File: config.mk
export PLATFORM = asap7
export DESIGN_NAME = term_ctrl
export DESIGN_NICKNAME = d
export VERILOG_FILES = /design/src/rtl/term_ctrl.sv
export SDC_FILE = /design/constraint.sdc
export NUM_CORES = 1
export LEC_CHECK = 0
export ABC_AREA = 1
export BUFFER_PORTS_ARGS = -buffer_cell BUFx2_ASAP7_75t_R
export CORE_AREA = 1 1 12 12.2
export CORNER = BC
export CTS_BUF_LIST = BUFx4_ASAP7_75t_R BUFx8_ASAP7_75t_R BUFx16f_ASAP7_75t_R
export DETAILED_ROUTE_END_ITERATION = 6
export DIE_AREA = 0 0 13 13.2
export PLACE_DENSITY_LB_ADDON = 0.3
export SYNTH_ARGS = -nofsm -noshare
export SYNTH_HDL_FRONTEND = slang
export SYNTH_SLANG_ARGS = --single-unit
File: constraint.sdc
# times in ps, capacitances in fF
create_clock -name clk -period 490 [get_ports clk]
set_input_delay 24.5 -clock clk [delete_from_list [all_inputs] [get_ports clk]]
set_output_delay 24.5 -clock clk [all_outputs]
set_load 3 [all_outputs]
File: src/rtl/term_ctrl.sv
// Terminal control stage: turns received bytes into fill commands for the
// character-buffer writer, tracking the cursor and scrolling via wr_offset.
module term_ctrl #(
  parameter int COLS   = 80,
  parameter int ROWS   = 30,
  parameter int ADDR_W = 12
) (
  input  logic                    clk,
  input  logic                    rst_n,
  input  logic                    rx_valid,
  input  logic [7:0]              rx_data,
  output logic                    rx_ready,
  output logic                    wr_start,
  output logic [ADDR_W-1:0]       wr_begin,
  output logic [ADDR_W-1:0]       wr_end,
  output logic [7:0]              wr_data,
  output logic [ADDR_W-1:0]       wr_offset,
  input  logic                    wr_busy,
  output logic [$clog2(COLS)-1:0] cursor_x,
  output logic [$clog2(ROWS)-1:0] cursor_y
);
  localparam int XW = $clog2(COLS);
  localparam int YW = $clog2(ROWS);
  localparam logic [ADDR_W-1:0] CELLS     = ADDR_W'(COLS * ROWS);
  localparam logic [ADDR_W-1:0] COLS_A    = ADDR_W'(COLS);
  localparam logic [ADDR_W-1:0] LAST_ROW  = ADDR_W'((ROWS - 1) * COLS);
  localparam logic [XW-1:0]     X_MAX     = XW'(COLS - 1);
  localparam logic [YW-1:0]     Y_MAX     = YW'(ROWS - 1);
  localparam logic [7:0]        SPACE     = 8'h20;

  typedef enum logic [2:0] {INIT, IDLE, ISSUE, WAIT1, WAIT, SCROLL} state_t;

  state_t            state_reg, state_next;
  logic [ADDR_W-1:0] begin_reg, begin_next;
  logic [ADDR_W-1:0] end_reg, end_next;
  logic [7:0]        data_reg, data_next;
  logic [ADDR_W-1:0] offset_reg, offset_next;
  logic [XW-1:0]     x_reg, x_next;
  logic [YW-1:0]     y_reg, y_next;
  logic              adv_reg, adv_next;   // cursor advance deferred until the fill completes
  logic [ADDR_W-1:0] cell_idx;

  assign cell_idx = ADDR_W'(y_reg) * COLS_A + ADDR_W'(x_reg);

  always_ff @(posedge clk or negedge rst_n) begin
    if (!rst_n) begin
      state_reg  <= INIT;
      begin_reg  <= '0;
      end_reg    <= '0;
      data_reg   <= SPACE;
      offset_reg <= '0;
      x_reg      <= '0;
      y_reg      <= '0;
      adv_reg    <= 1'b0;
    end else begin
      state_reg  <= state_next;
      begin_reg  <= begin_next;
      end_reg    <= end_next;
      data_reg   <= data_next;
      offset_reg <= offset_next;
      x_reg      <= x_next;
      y_reg      <= y_next;
      adv_reg    <= adv_next;
    end
  end

  always_comb begin
    state_next  = state_reg;
    begin_next  = begin_reg;
    end_next    = end_reg;
    data_next   = data_reg;
    offset_next = offset_reg;
    x_next      = x_reg;
    y_next      = y_reg;
    adv_next    = adv_reg;
    case (state_reg)
      INIT: begin
        begin_next = '0;
        end_next   = CELLS;
        data_next  = SPACE;
        adv_next   = 1'b0;
        state_next = ISSUE;
      end
      IDLE: begin
        if (rx_valid) begin
          if (rx_data >= 8'h20 && rx_data <= 8'h7E) begin
            begin_next = cell_idx;
            end_next   = cell_idx + 1'b1;
            data_next  = rx_data;
            adv_next   = 1'b1;
            state_next = ISSUE;
          end else begin
            case (rx_data)
              8'h0D: x_next = '0;
              8'h0A: begin
                if (y_reg != Y_MAX) y_next = y_reg + 1'b1;
                else state_next = SCROLL;
              end
              8'h08: if (x_reg != '0) x_next = x_reg - 1'b1;
              8'h0C: begin
                offset_next = '0;
                x_next      = '0;
                y_next      = '0;
                state_next  = INIT;
              end
              default: ;
            endcase
          end
        end
      end
      ISSUE: state_next = WAIT1;
      // writer raises busy one cycle after wr_start, so it cannot be trusted yet
      WAIT1: state_next = WAIT;
      WAIT: begin
        if (!wr_busy) begin
          state_next = IDLE;
          adv_next   = 1'b0;
          if (adv_reg) begin
            if (x_reg == X_MAX) begin
              x_next = '0;
              if (y_reg == Y_MAX) state_next = SCROLL;
              else y_next = y_reg + 1'b1;
            end else begin
              x_next = x_reg + 1'b1;
            end
          end
        end
      end
      SCROLL: begin
        // compare before adding so the offset never exceeds the screen size
        if (offset_reg >= LAST_ROW) offset_next = offset_reg - LAST_ROW;
        else offset_next = offset_reg + COLS_A;
        begin_next = LAST_ROW;
        end_next   = CELLS;
        data_next  = SPACE;
        adv_next   = 1'b0;
        state_next = ISSUE;
      end
      default: state_next = INIT;
    endcase
  end

  assign rx_ready  = (state_reg == IDLE);
  assign wr_start  = (state_reg == ISSUE);
  assign wr_begin  = begin_reg;
  assign wr_end    = end_reg;
  assign wr_data   = data_reg;
  assign wr_offset = offset_reg;
  assign cursor_x  = x_reg;
  assign cursor_y  = y_reg;
endmodule
==> impl_results.md, run 1 <==
- Run status: finished, final reports clean
- CP max FO: 7
- Relative max-transition margin: 36.73%
- Switching part of the total power: 49.65%
- Lkg Pwr: 35.86 nW
- R2R setup slack: 141 ps
- Pin slew with the least headroom to its limit: 202.5 ps
- R2r worst-path depth: 11
- Total Power: 0.0009483 W
- Number of cells upsized or downsized after cts: 0
- Remaining routing DRC violations: 0
- Net Sw Power: 0.0004708 W
- Area Growth Syn to Fin: 15.40%
- Power density relative to cell area: 13950 nW/um2
- Worst-case vdd ir drop: 6.639 mV
- Number of vias after detailed routing: 3988
- Die Wd: 13 um
- Wire length of the first global-routing pass: 1810 um
- Fraction of final layout cells sized beyond drive strength 1: 29.91%
- Syn avg cell area: 0.1348 um2
- WL per Instance: 1.706 um
- Violation count after the first detailed-route iteration: 81
- Setup violators final: 0
- Maximum cell stage delay along the critical path: 71 ps
- Share of the cycle needed by the critical path after routing: 71.18%
- Overall global routing resource usage: 7.978%
- Die Footprint: 171.6 um2
- Worst-path cell with the longest stage delay: FAx1
- Required @ worst endpoint: 521 ps
- Detail Route Antenna Nets: 0
- Maximum number of pins on one net before global-route repair: 57
- Count of port buffers added during placement: 65
- Worst min-delay path class: primary input to register
- Combined area of all synthesized cells: 58.90 um2
- Warnings, synthesis: 1
- Async set-or-reset flop fraction in the synthesized netlist: 100.0%
- Total buffers and inverters traversed by the critical path: 3
- Path type of the worst setup path: register to register
- Count of mapped cells out of synthesis: 437
- Final wirelength: 1087 um
- Crit path DAT: 380 ps
- Filler Cells Inserted: 688
- Worst clock skew: 3.368 ps
- Core Region: 121.3 um2
- Num rows: 41
- Worst-path clk slew: 22 ps
- CP startpoint kind: register
- CTS root buf: BUFx4
- Routability congestion estimate from global placement: 0.5657
- Level count of the clock H-tree: 2
- Post-route insts no fill: 637
- Vertical extent of the die: 13.20 um
- Clock tree from TritonCTS: built
- Setup_tns: 0 ps
- Worst setup path end: wr_end[10]
- Synth top area cells: DFFASRHQNx1, NAND2x1, XOR2x2
- Count of maximum capacitance violations: 0
- Number of synthesized register bits: 56
- Number of gates on the worst path with buffers counted: 11
- Number of buffers created by CTS: 5
- Portion of total power attributed to sequential cells: 26.6%
- Worst-skew pair later-pin latency: 44 ps
- Launch instance of the worst register-to-register path: cursor_y[0]
- Number of diodes: 0
- Crit-path cells: INVx2 > NAND2x1 > FAx1 > INVx1 > FAx1 > INVx1 > AOI21x1 > AND3x1 > FAx1 > NOR3x1 > OAI21x1
- Hold Path Stages: 4
- RSZ-0062 raised after global routing: no
- Leading area contributor after synthesis: DFFASRHQNx1
- I/O Pins: 70
- Top cell family by delay on the critical path: adder cells
- Number of slew-limit violations in the final report: 0
- Overflow left after global routing: 0
- DR pass1 iterations: 3
- Count of distinct cell types in the synthesized netlist: 36
- Effective utilization at floorplan: 48.54%
- Count leader, synth: INVx1
- Share of the yosys chip area belonging to registers: 36.04%
- Part of the total power dissipated in combinational logic: 63.4%
- Number of hold violations in the final report: 0
- Start point of the critical path: cursor_y[0]
- Clock tree sinks: 56
- Per-cell via count in the routed design: 6.261
- Most numerous cell types in the synthesized netlist: INVx1, DFFASRHQNx1, NAND2x1
- Hpwl dp: 863.5 um
- Commonest register cell after synthesis: DFFASRHQNx1
- Fraction of synthesized cell area taken by the top area cell type: 36.04%
- Internal: 0.0004774 W
- FMAX: 2867 MHz
- Via count of the first global-routing pass: 3765
- Min Tclk post-route: 348.8 ps
- Reg-to-reg endpoint: wr_end[10]
- Clock network fraction of design power: 10.0%
- # nets final: 571
- Most numerous cell on the critical path: FAx1
- Type of destination of the critical path: register
- Total instance count after detailed placement: 624
- Max clock buf depth: 2
## power by group through the flow
stage          logic [W]  clock network [W]  registers (W)
2_1_floorplan   0.000558                  0       0.000239
3_3_place_gp    0.000598                  0       0.000256
3_5_place_dp    0.000603                  0       0.000258
4_1_cts         0.000605          0.0000966       0.000253
5_1_grt         0.000630           0.000100       0.000256
6_report        0.000601          0.0000952       0.000252
## worst min path at each step
stage / end / slack (ps) / from
floorplan: wr_data[5] / -1 / rst_n
global placement: wr_end[5] / 39 / wr_end[5]
detailed placement: wr_end[6] / 39 / wr_end[6]
CTS: state_reg[0] / 0.8 / wr_busy
global route: state_reg[0] / 2 / wr_busy
finish: state_reg[0] / 2 / wr_busy
## through the flow
step / worst slack, ps / util (%) / hold WS [ps] / cell area [um2]
2_1_floorplan: 170.0 / - / -1.292 / 61.44
3_3_place_gp: 149.9 / 54.94 / 38.69 / 66.67
3_5_place_dp: 145.1 / 54.94 / 38.63 / 66.67
4_1_cts: 140.4 / 56.01 / 0.7822 / 67.97
5_1_grt: 129.3 / 56.01 / 1.766 / 67.97
6_report: 141.2 / 56.01 / 1.729 / 67.97
## worst min-delay path, cell delays in order
cell and delay [ps]:
BUFx2 10, INVx1 8, NOR2x2 10, AOI21x1 6
## per-layer routing
layer | up-vias | GRT usage [%] | routed length [um]
M2 | 2233 | 18.96 | 425
M5 | 0 | 1.603 | 25
M7 | - | 0 | 0
M3 | 171 | 16.14 | 536
M6 | 0 | 0 | 0
M1 | 1543 | - | -
M4 | 41 | 2.358 | 100
## final cells by class
| cell class | count | area (um2) | area share [%] |
|---|---|---|---|
| Tap cell | 82 | 2.391 | 3.518 |
| Timing Repair Buffer | 71 | 5.176 | 7.615 |
| Clock buffer | 7 | 0.8602 | 1.266 |
| Sequential cell | 56 | 21.23 | 31.23 |
| Multi-Input combinational cell | 273 | 31.48 | 46.31 |
| Tie cell | 60 | 2.624 | 3.861 |
| Inverter | 88 | 4.214 | 6.199 |
## repair_timing
item / 4_1_cts / 5_1_grt
hold buffers: 6 / 0
setup buffers: 0 / 0
hold endpoints to repair: 6 / 0
## cells in the final DEF, fill, tap and decap left out, drive strengths merged, types with 11 or more instances in the layout
cell type  instances
INV               88
BUF               78
NAND2             57
DFFASRHQN         56
TIEHI             56
NOR2              34
OAI21             26
XOR2              22
AO22              17
AO21              17
AOI21             14
AND3              14
AND2              12
OA21              11
NAND3             11
## cell families (layout without fill, tap and decap cells)
kind of cell,count (synthesis),in the layout,share of synthesized area [%]
buffers and inverters,106,166,10.37
DFF,56,56,36.04
adders and majority gates,4,4,1.386
other,2,60,0.1485
xor gates and xnor gates,26,26,7.079
and+or+nand+nor,141,141,24.60
AOI/OAI and AO/OA,102,102,20.37
No activity file was read; power rests on OpenSTA's default activity.
==> run 2: changes to the inputs <==
Settings changed: ABC_AREA 1 to 0, CORE_AREA 1 1 12 12.2 to 1 1 11.8 12, DIE_AREA 0 0 13 13.2 to 0 0 12.8 13.
Clock period 490 ps to 331 ps, I/O delays scaled along.
==> run 2 against run 1 <==
Effect of this change:
- the run now ends with hold timing unresolved
- clock power up 39%
- final area down 2.0%
- critical path depth down 1
- critical path type unchanged
- first-iteration DRC count up 42%
- sequential power up 75%
- critical endpoint unchanged
- clock skew up 0.92 ps
==> impl_results.md, run 2 <==
- Run status: finished with violations
- Failing checks: hold timing
- CP max FO: 8
- Effective utilization at floorplan: 48.44%
- Most frequent standard cell in the layout excluding fill and tap cells: BUFx2
- Number of hold violations in the final report: 10
- Vertical extent of the die: 13 um
- Lkg Pwr: 34.99 nW
- Combined area of all synthesized cells: 56.22 um2
- Routability congestion estimate from global placement: 0.5669
- Total Power: 0.001719 W
- # nets final: 574
- I/O Pins: 70
- CTS root buf: BUFx4
- Count leader, synth: INVx1
- Fraction of synthesized cell area taken by the top area cell type: 37.76%
- Async set-or-reset flop fraction in the synthesized netlist: 100.0%
- Share of the yosys chip area belonging to registers: 37.76%
- Fraction of final layout cells sized beyond drive strength 1: 31.48%
- Relative max-transition margin: 35.87%
- Synth top area cells: DFFASRHQNx1, OR3x1, AO21x1
- Number of slew-limit violations in the final report: 0
- Type of destination of the critical path: register
- Number of diodes: 0
- Remaining routing DRC violations: 0
- Crit path DAT: 344 ps
- Required @ worst endpoint: 364 ps
- Number of synthesized register bits: 56
- Maximum number of pins on one net before global-route repair: 57
- RSZ-0062 raised after global routing: no
- Leading area contributor after synthesis: DFFASRHQNx1
- Most numerous cell types in the synthesized netlist: INVx1, DFFASRHQNx1, OR3x1
- Setup violators final: 0
- Violation count after the first detailed-route iteration: 115
- Commonest register cell after synthesis: DFFASRHQNx1
- Syn avg cell area: 0.1304 um2
- Level count of the clock H-tree: 2
- Pin slew with the least headroom to its limit: 205.2 ps
- Area Growth Syn to Fin: 18.49%
- CP startpoint kind: register
- Number of buffers created by CTS: 5
- Overflow left after global routing: 0
- Warnings, synthesis: 1
- Via count of the first global-routing pass: 3970
- Count of port buffers added during placement: 65
- Min Tclk post-route: 311.2 ps
- Path type of the worst setup path: register to register
- R2r worst-path depth: 10
- Die Footprint: 166.4 um2
- Count of distinct cell types in the synthesized netlist: 43
- Worst clock skew: 4.288 ps
- Filler Cells Inserted: 606
- Max clock buf depth: 2
- DR pass1 iterations: 4
- Leading cell types in the layout, fill and taps excluded: BUFx2, INVx1, DFFASRHQNx1, TIEHIx1, OR3x1
- FMAX: 3214 MHz
- Worst-path cell with the longest stage delay: DFFASRHQNx1
- Worst-path clk slew: 24 ps
- Hpwl dp: 910 um
- Num rows: 40
- Worst-case vdd ir drop: 8.922 mV
- Per-cell via count in the routed design: 7.011
- Final wirelength: 1217 um
- Crit-path cells: OR2x2 > NOR2x1 > FAx1 > INVx1 > AND3x1 > AND2x2 > FAx1 > BUFx3 > OAI21x1 > AO32x1
- Clock tree sinks: 56
- Share of the cycle needed by the critical path after routing: 94.01%
- Finished Core Util: 57.40%
- Maximum cell stage delay along the critical path: 63 ps
- Core Region: 116.1 um2
- Worst min-delay path class: primary input to async pin
- Setup_tns: 0 ps
- Number of vias after detailed routing: 4480
- Post-CTS repair timing setup buffer count: 0
- Power density relative to cell area: 25810 nW/um2
- Most numerous cell on the critical path: FAx1
- Count of mapped cells out of synthesis: 431
- WL per Instance: 1.905 um
- Count of maximum capacitance violations: 0
- Die Wd: 12.80 um
- Detail Route Antenna Nets: 0
- Overall global routing resource usage: 8.869%
- Worst-skew pair later-pin latency: 46 ps
- Fin Hold WS: -1.489 ps
- Clock tree from TritonCTS: built
- Wire length of the first global-routing pass: 1930 um
-- run 2: repair_timing --
item,4_1_cts,5_1_grt
gates resized for setup,0,0
setup endpoints to repair,0,0
hold buffers,13,0
endpoints found under the hold margin,11,0
-- run 2: metrics by stage --
step                worst slack (ps)  area, um2  instances
finish                         19.84      66.62        639
global route                   11.27      66.62        639
CTS                            23.52      66.62        639
detailed placement             27.84      64.69        618
global placement               35.59      64.69        618
floorplan                      20.86      58.76        489
-- run 2: per-layer routing --
layer | track usage, % | vias to the layer above | wire, um
M1 | - | 1651 | -
M2 | 20.99 | 2477 | 453
M3 | 17.51 | 301 | 589
M4 | 2.201 | 51 | 122
M5 | 2.737 | 0 | 52
M6 | 0 | 0 | 0
M7 | 0 | - | 0
-- run 2: final timing paths --
path,end,slack [ps],start
setup / recovery,wr_end[10],20,cursor_y[2]
hold / removal,cursor_x[6],-1,rst_n
setup reg to reg,wr_end[10],20,cursor_y[2]
hold reg to reg,wr_end[11],40,wr_end[11]
max in group asynchronous,wr_data[5],247,rst_n
min in group clk,wr_data[2],3,rx_data[2]
-- run 2: layout make-up --
type                    count  area [um2]  area share, %
clock buffers               5      0.5103         0.7660
clock inverters             3      0.4666         0.7004
inverters                  70       3.135          4.706
multi-input cells         275       29.52          44.32
flip-flops and latches     56       21.23          31.87
well taps                  80       2.333          3.502
tie cells                  60       2.624          3.940
repair buffers             90       6.794          10.20
-- run 2: logic make-up after synthesis --
kind of cell,Yosys count,share of synthesized area (%)
AND/OR/NAND/NOR,133,21.55
buffers and inverters,98,9.570
other,2,0.1556
XOR/XNOR,17,4.850
adder cells (fa/ha/maj),5,1.686
flip-flops,56,37.76
AO/OA/AOI/OAI,120,24.43
-- run 2: worst max-delay path: cells and delay by family, from the launching register on --
| family | cells | cell delay, ps |
|---|---|---|
| DFF | 1 | 63 |
| buffers and inverters | 2 | 40 |
| and+or+nand+nor | 4 | 89 |
| adders and majority gates | 2 | 80 |
| AOI/OAI and AO/OA | 2 | 24 |
-- run 2: report_power, final --
group          switching [W]  leakage [nW]  internal, W  total (W)
clock              0.0000895         0.572    0.0000429   0.000132
sequential         0.0000941          6.06     0.000347   0.000441
combinational       0.000628          28.4     0.000518    0.00115
==> run 3: changes to the inputs <==
--- a/config.mk
+++ b/config.mk
@@ -14,3 +14,3 @@
 export DIE_AREA = 0 0 12.8 13
-export PLACE_DENSITY_LB_ADDON = 0.3
+export PLACE_DENSITY_LB_ADDON = 0.2
 export SYNTH_ARGS = -nofsm -noshare
--- a/constraint.sdc
+++ b/constraint.sdc
@@ -4,2 +4,2 @@
 set_output_delay 16.55 -clock clk [all_outputs]
-set_load 3 [all_outputs]
+set_load 0.5 [all_outputs]
==> run 3 against run 2 <==
Effect of this change:
- the run now ends clean
- non-clock buffer count rose by 1
- clock power rose by 5%
- highest routed layer unchanged
- first-iteration DRC count rose by 48%
- wire length fell by 2.2%
- clock skew rose by 0.53 ps
- sequential cell count did not move
- via count fell by 0.85%
- sequential power barely moved
- worst hold slack improved by 3.5 ps
- final area rose by 0.22%
- count of clock-buffer cells in the layout did not move
==> impl_results.md, run 3 (synthesized netlist as in run 2, its figures left out) <==
- Area taken by multi-input logic gates: 29.52 um2
- Most frequent standard cell in the layout excluding fill and tap cells: BUFx2
- Routed M3 length: 568 um
- Routed M2 length: 473 um
- M4 wire length: 113 um
- Reg-to-reg endpoint: wr_end[10]
- Remaining routing DRC violations: 0
- Top cell family by delay on the critical path: simple AND/OR/NAND/NOR gates
- Share of the cycle needed by the critical path after routing: 93.76%
- Path type of the worst setup path: register to register
- Hpwl dp: 898.8 um
- Finished Core Util: 57.53%
- Detail Route Antenna Nets: 0
- Setup slack after placement: 28.60 ps
- Clock tree from TritonCTS: built
- Via count of the first global-routing pass: 3918
- Worst setup path end: wr_end[10]
- WL per Instance: 1.859 um
- Pin slew with the least headroom to its limit: 190.2 ps
- Area occupied by registers: 21.23 um2
- Area Growth Syn to Fin: 18.75%
- Leading cell types in the layout, fill and taps excluded: BUFx2, INVx1, DFFASRHQNx1, TIEHIx1, OR3x1
- Fraction of final layout cells sized beyond drive strength 1: 31.61%
- Number of vias after detailed routing: 4442
- CTS root buf: BUFx4
- Maximum number of pins on one net before global-route repair: 57
- Number of gates on the worst path with buffers counted: 10
- Die Wd: 12.80 um
- Start point of the critical path: cursor_y[2]
- Overall global routing resource usage: 8.763%
- R2r worst-path depth: 10
- Vertical extent of the die: 13 um
- Effective utilization at floorplan: 48.44%
- Routability congestion estimate from global placement: 0.5543
- Total buffers and inverters traversed by the critical path: 2
- Fin Hold WS: 1.999 ps
- Min Tclk post-route: 310.4 ps
- RSZ-0062 raised after global routing: no
- Worst-skew pair later-pin latency: 47 ps
- I/O Pins: 70
- # nets final: 575
- R2R setup slack: 21 ps
- Type of destination of the critical path: register
- Violation count after the first detailed-route iteration: 170
- Number of slew-limit violations in the final report: 0
- Clock tree sinks: 56
- Worst-path clk slew: 26 ps
- Number of diodes: 0
- Worst clock skew: 4.820 ps
- CP max FO: 8
- Level count of the clock H-tree: 2
- CP startpoint kind: register
- Worst-path cell with the longest stage delay: DFFASRHQNx1
- DR pass1 iterations: 4
- Relative max-transition margin: 40.57%
- Maximum cell stage delay along the critical path: 63 ps
- Most numerous cell on the critical path: FAx1
- Overflow left after global routing: 0
- Count of port buffers added during placement: 65
- Number of hold violations in the final report: 0
- Worst min-delay path class: primary input to register
- Run status: finished, final reports clean
- Worst-case vdd ir drop: 8.440 mV
- Required @ worst endpoint: 364 ps
- Num rows: 40
- Post-CTS repair timing setup buffer count: 0
- Crit-path cells: OR2x2 > NOR2x1 > FAx1 > INVx1 > AND3x1 > AND2x2 > FAx1 > BUFx3 > OAI21x1 > AO32x1
- Lkg Pwr: 35.10 nW
- Number of buffers created by CTS: 5
- FMAX: 3222 MHz
- Per-cell via count in the routed design: 6.941
- Power density relative to cell area: 24440 nW/um2
- Crit path setup slack, layout: 20.65 ps
- Core Region: 116.1 um2
- Wire length of the first global-routing pass: 1910 um
- Filler Cells Inserted: 651
- Die Footprint: 166.4 um2
- Setup_tns: 0 ps
- Setup violators final: 0
- Top Layer Used: M5
- Crit path DAT: 344 ps
- Final wirelength: 1190 um
- Count of maximum capacitance violations: 0
- Launch instance of the worst register-to-register path: cursor_y[2]
- Max clock buf depth: 2
run 3: changes by cell type in the layout (fill, tap and decap cells not counted), sizes merged:
cell	previous run	this run
BUF	95	96
run 3: metrics by stage:
step	std cells	area, um2	total power, W
6_report	640	66.76	0.001632
5_1_grt	640	66.76	0.001700
4_1_cts	639	66.69	0.001638
3_5_place_dp	618	64.69	0.001498
3_3_place_gp	618	64.69	0.001490
2_1_floorplan	489	58.76	0.001307
run 3: worst min path at each step:
stage | start | to | cells past startpoint
floorplan | rst_n | wr_data[5] | 0
global placement | rx_data[5] | wr_data[5] | 2
detailed placement | rx_data[4] | wr_data[4] | 2
CTS | rx_valid | wr_end[9] | 3
global route | rx_data[2] | wr_data[2] | 3
finish | rx_data[2] | wr_data[2] | 3
run 3: area by class of cell:
cell class                      instances  area share (%)
Timing Repair Buffer                   91           10.29
Clock buffer                            5          0.7644
Sequential cell                        56           31.80
Tap cell                               80           3.494
Clock inverter                          3          0.8080
Tie cell                               60           3.931
Inverter                               70           4.695
Multi-Input combinational cell        275           44.22
run 3: worst register-to-register path: stages (launching register included):
cell	delay (ps)
DFFASRHQNx1	63
OR2x2	32
NOR2x1	13
FAx1	40
INVx1	17
AND3x1	27
AND2x2	18
FAx1	39
BUFx3	22
OAI21x1	5
AO32x1	18
run 3: metal layers:
| metal | vias up | global-route usage (%) |
|---|---|---|
| M6 | 0 | 0 |
| M4 | 42 | 2.130 |
| M1 | 1653 | - |
| M7 | - | 0 |
| M3 | 275 | 17.11 |
| M2 | 2472 | 21.46 |
| M5 | 0 | 2.184 |
run 3: where the power goes:
part / switching, W / internal [W]
clock network: 0.0000922 / 0.0000453
registers: 0.0000936 / 0.000347
logic: 0.000538 / 0.000516
total: 0.000724 / 0.000908
run 3: what timing repair did:
action	CTS	global route
hold endpoints to repair	11	1
hold buffers	13	1
gates resized for setup	0	0
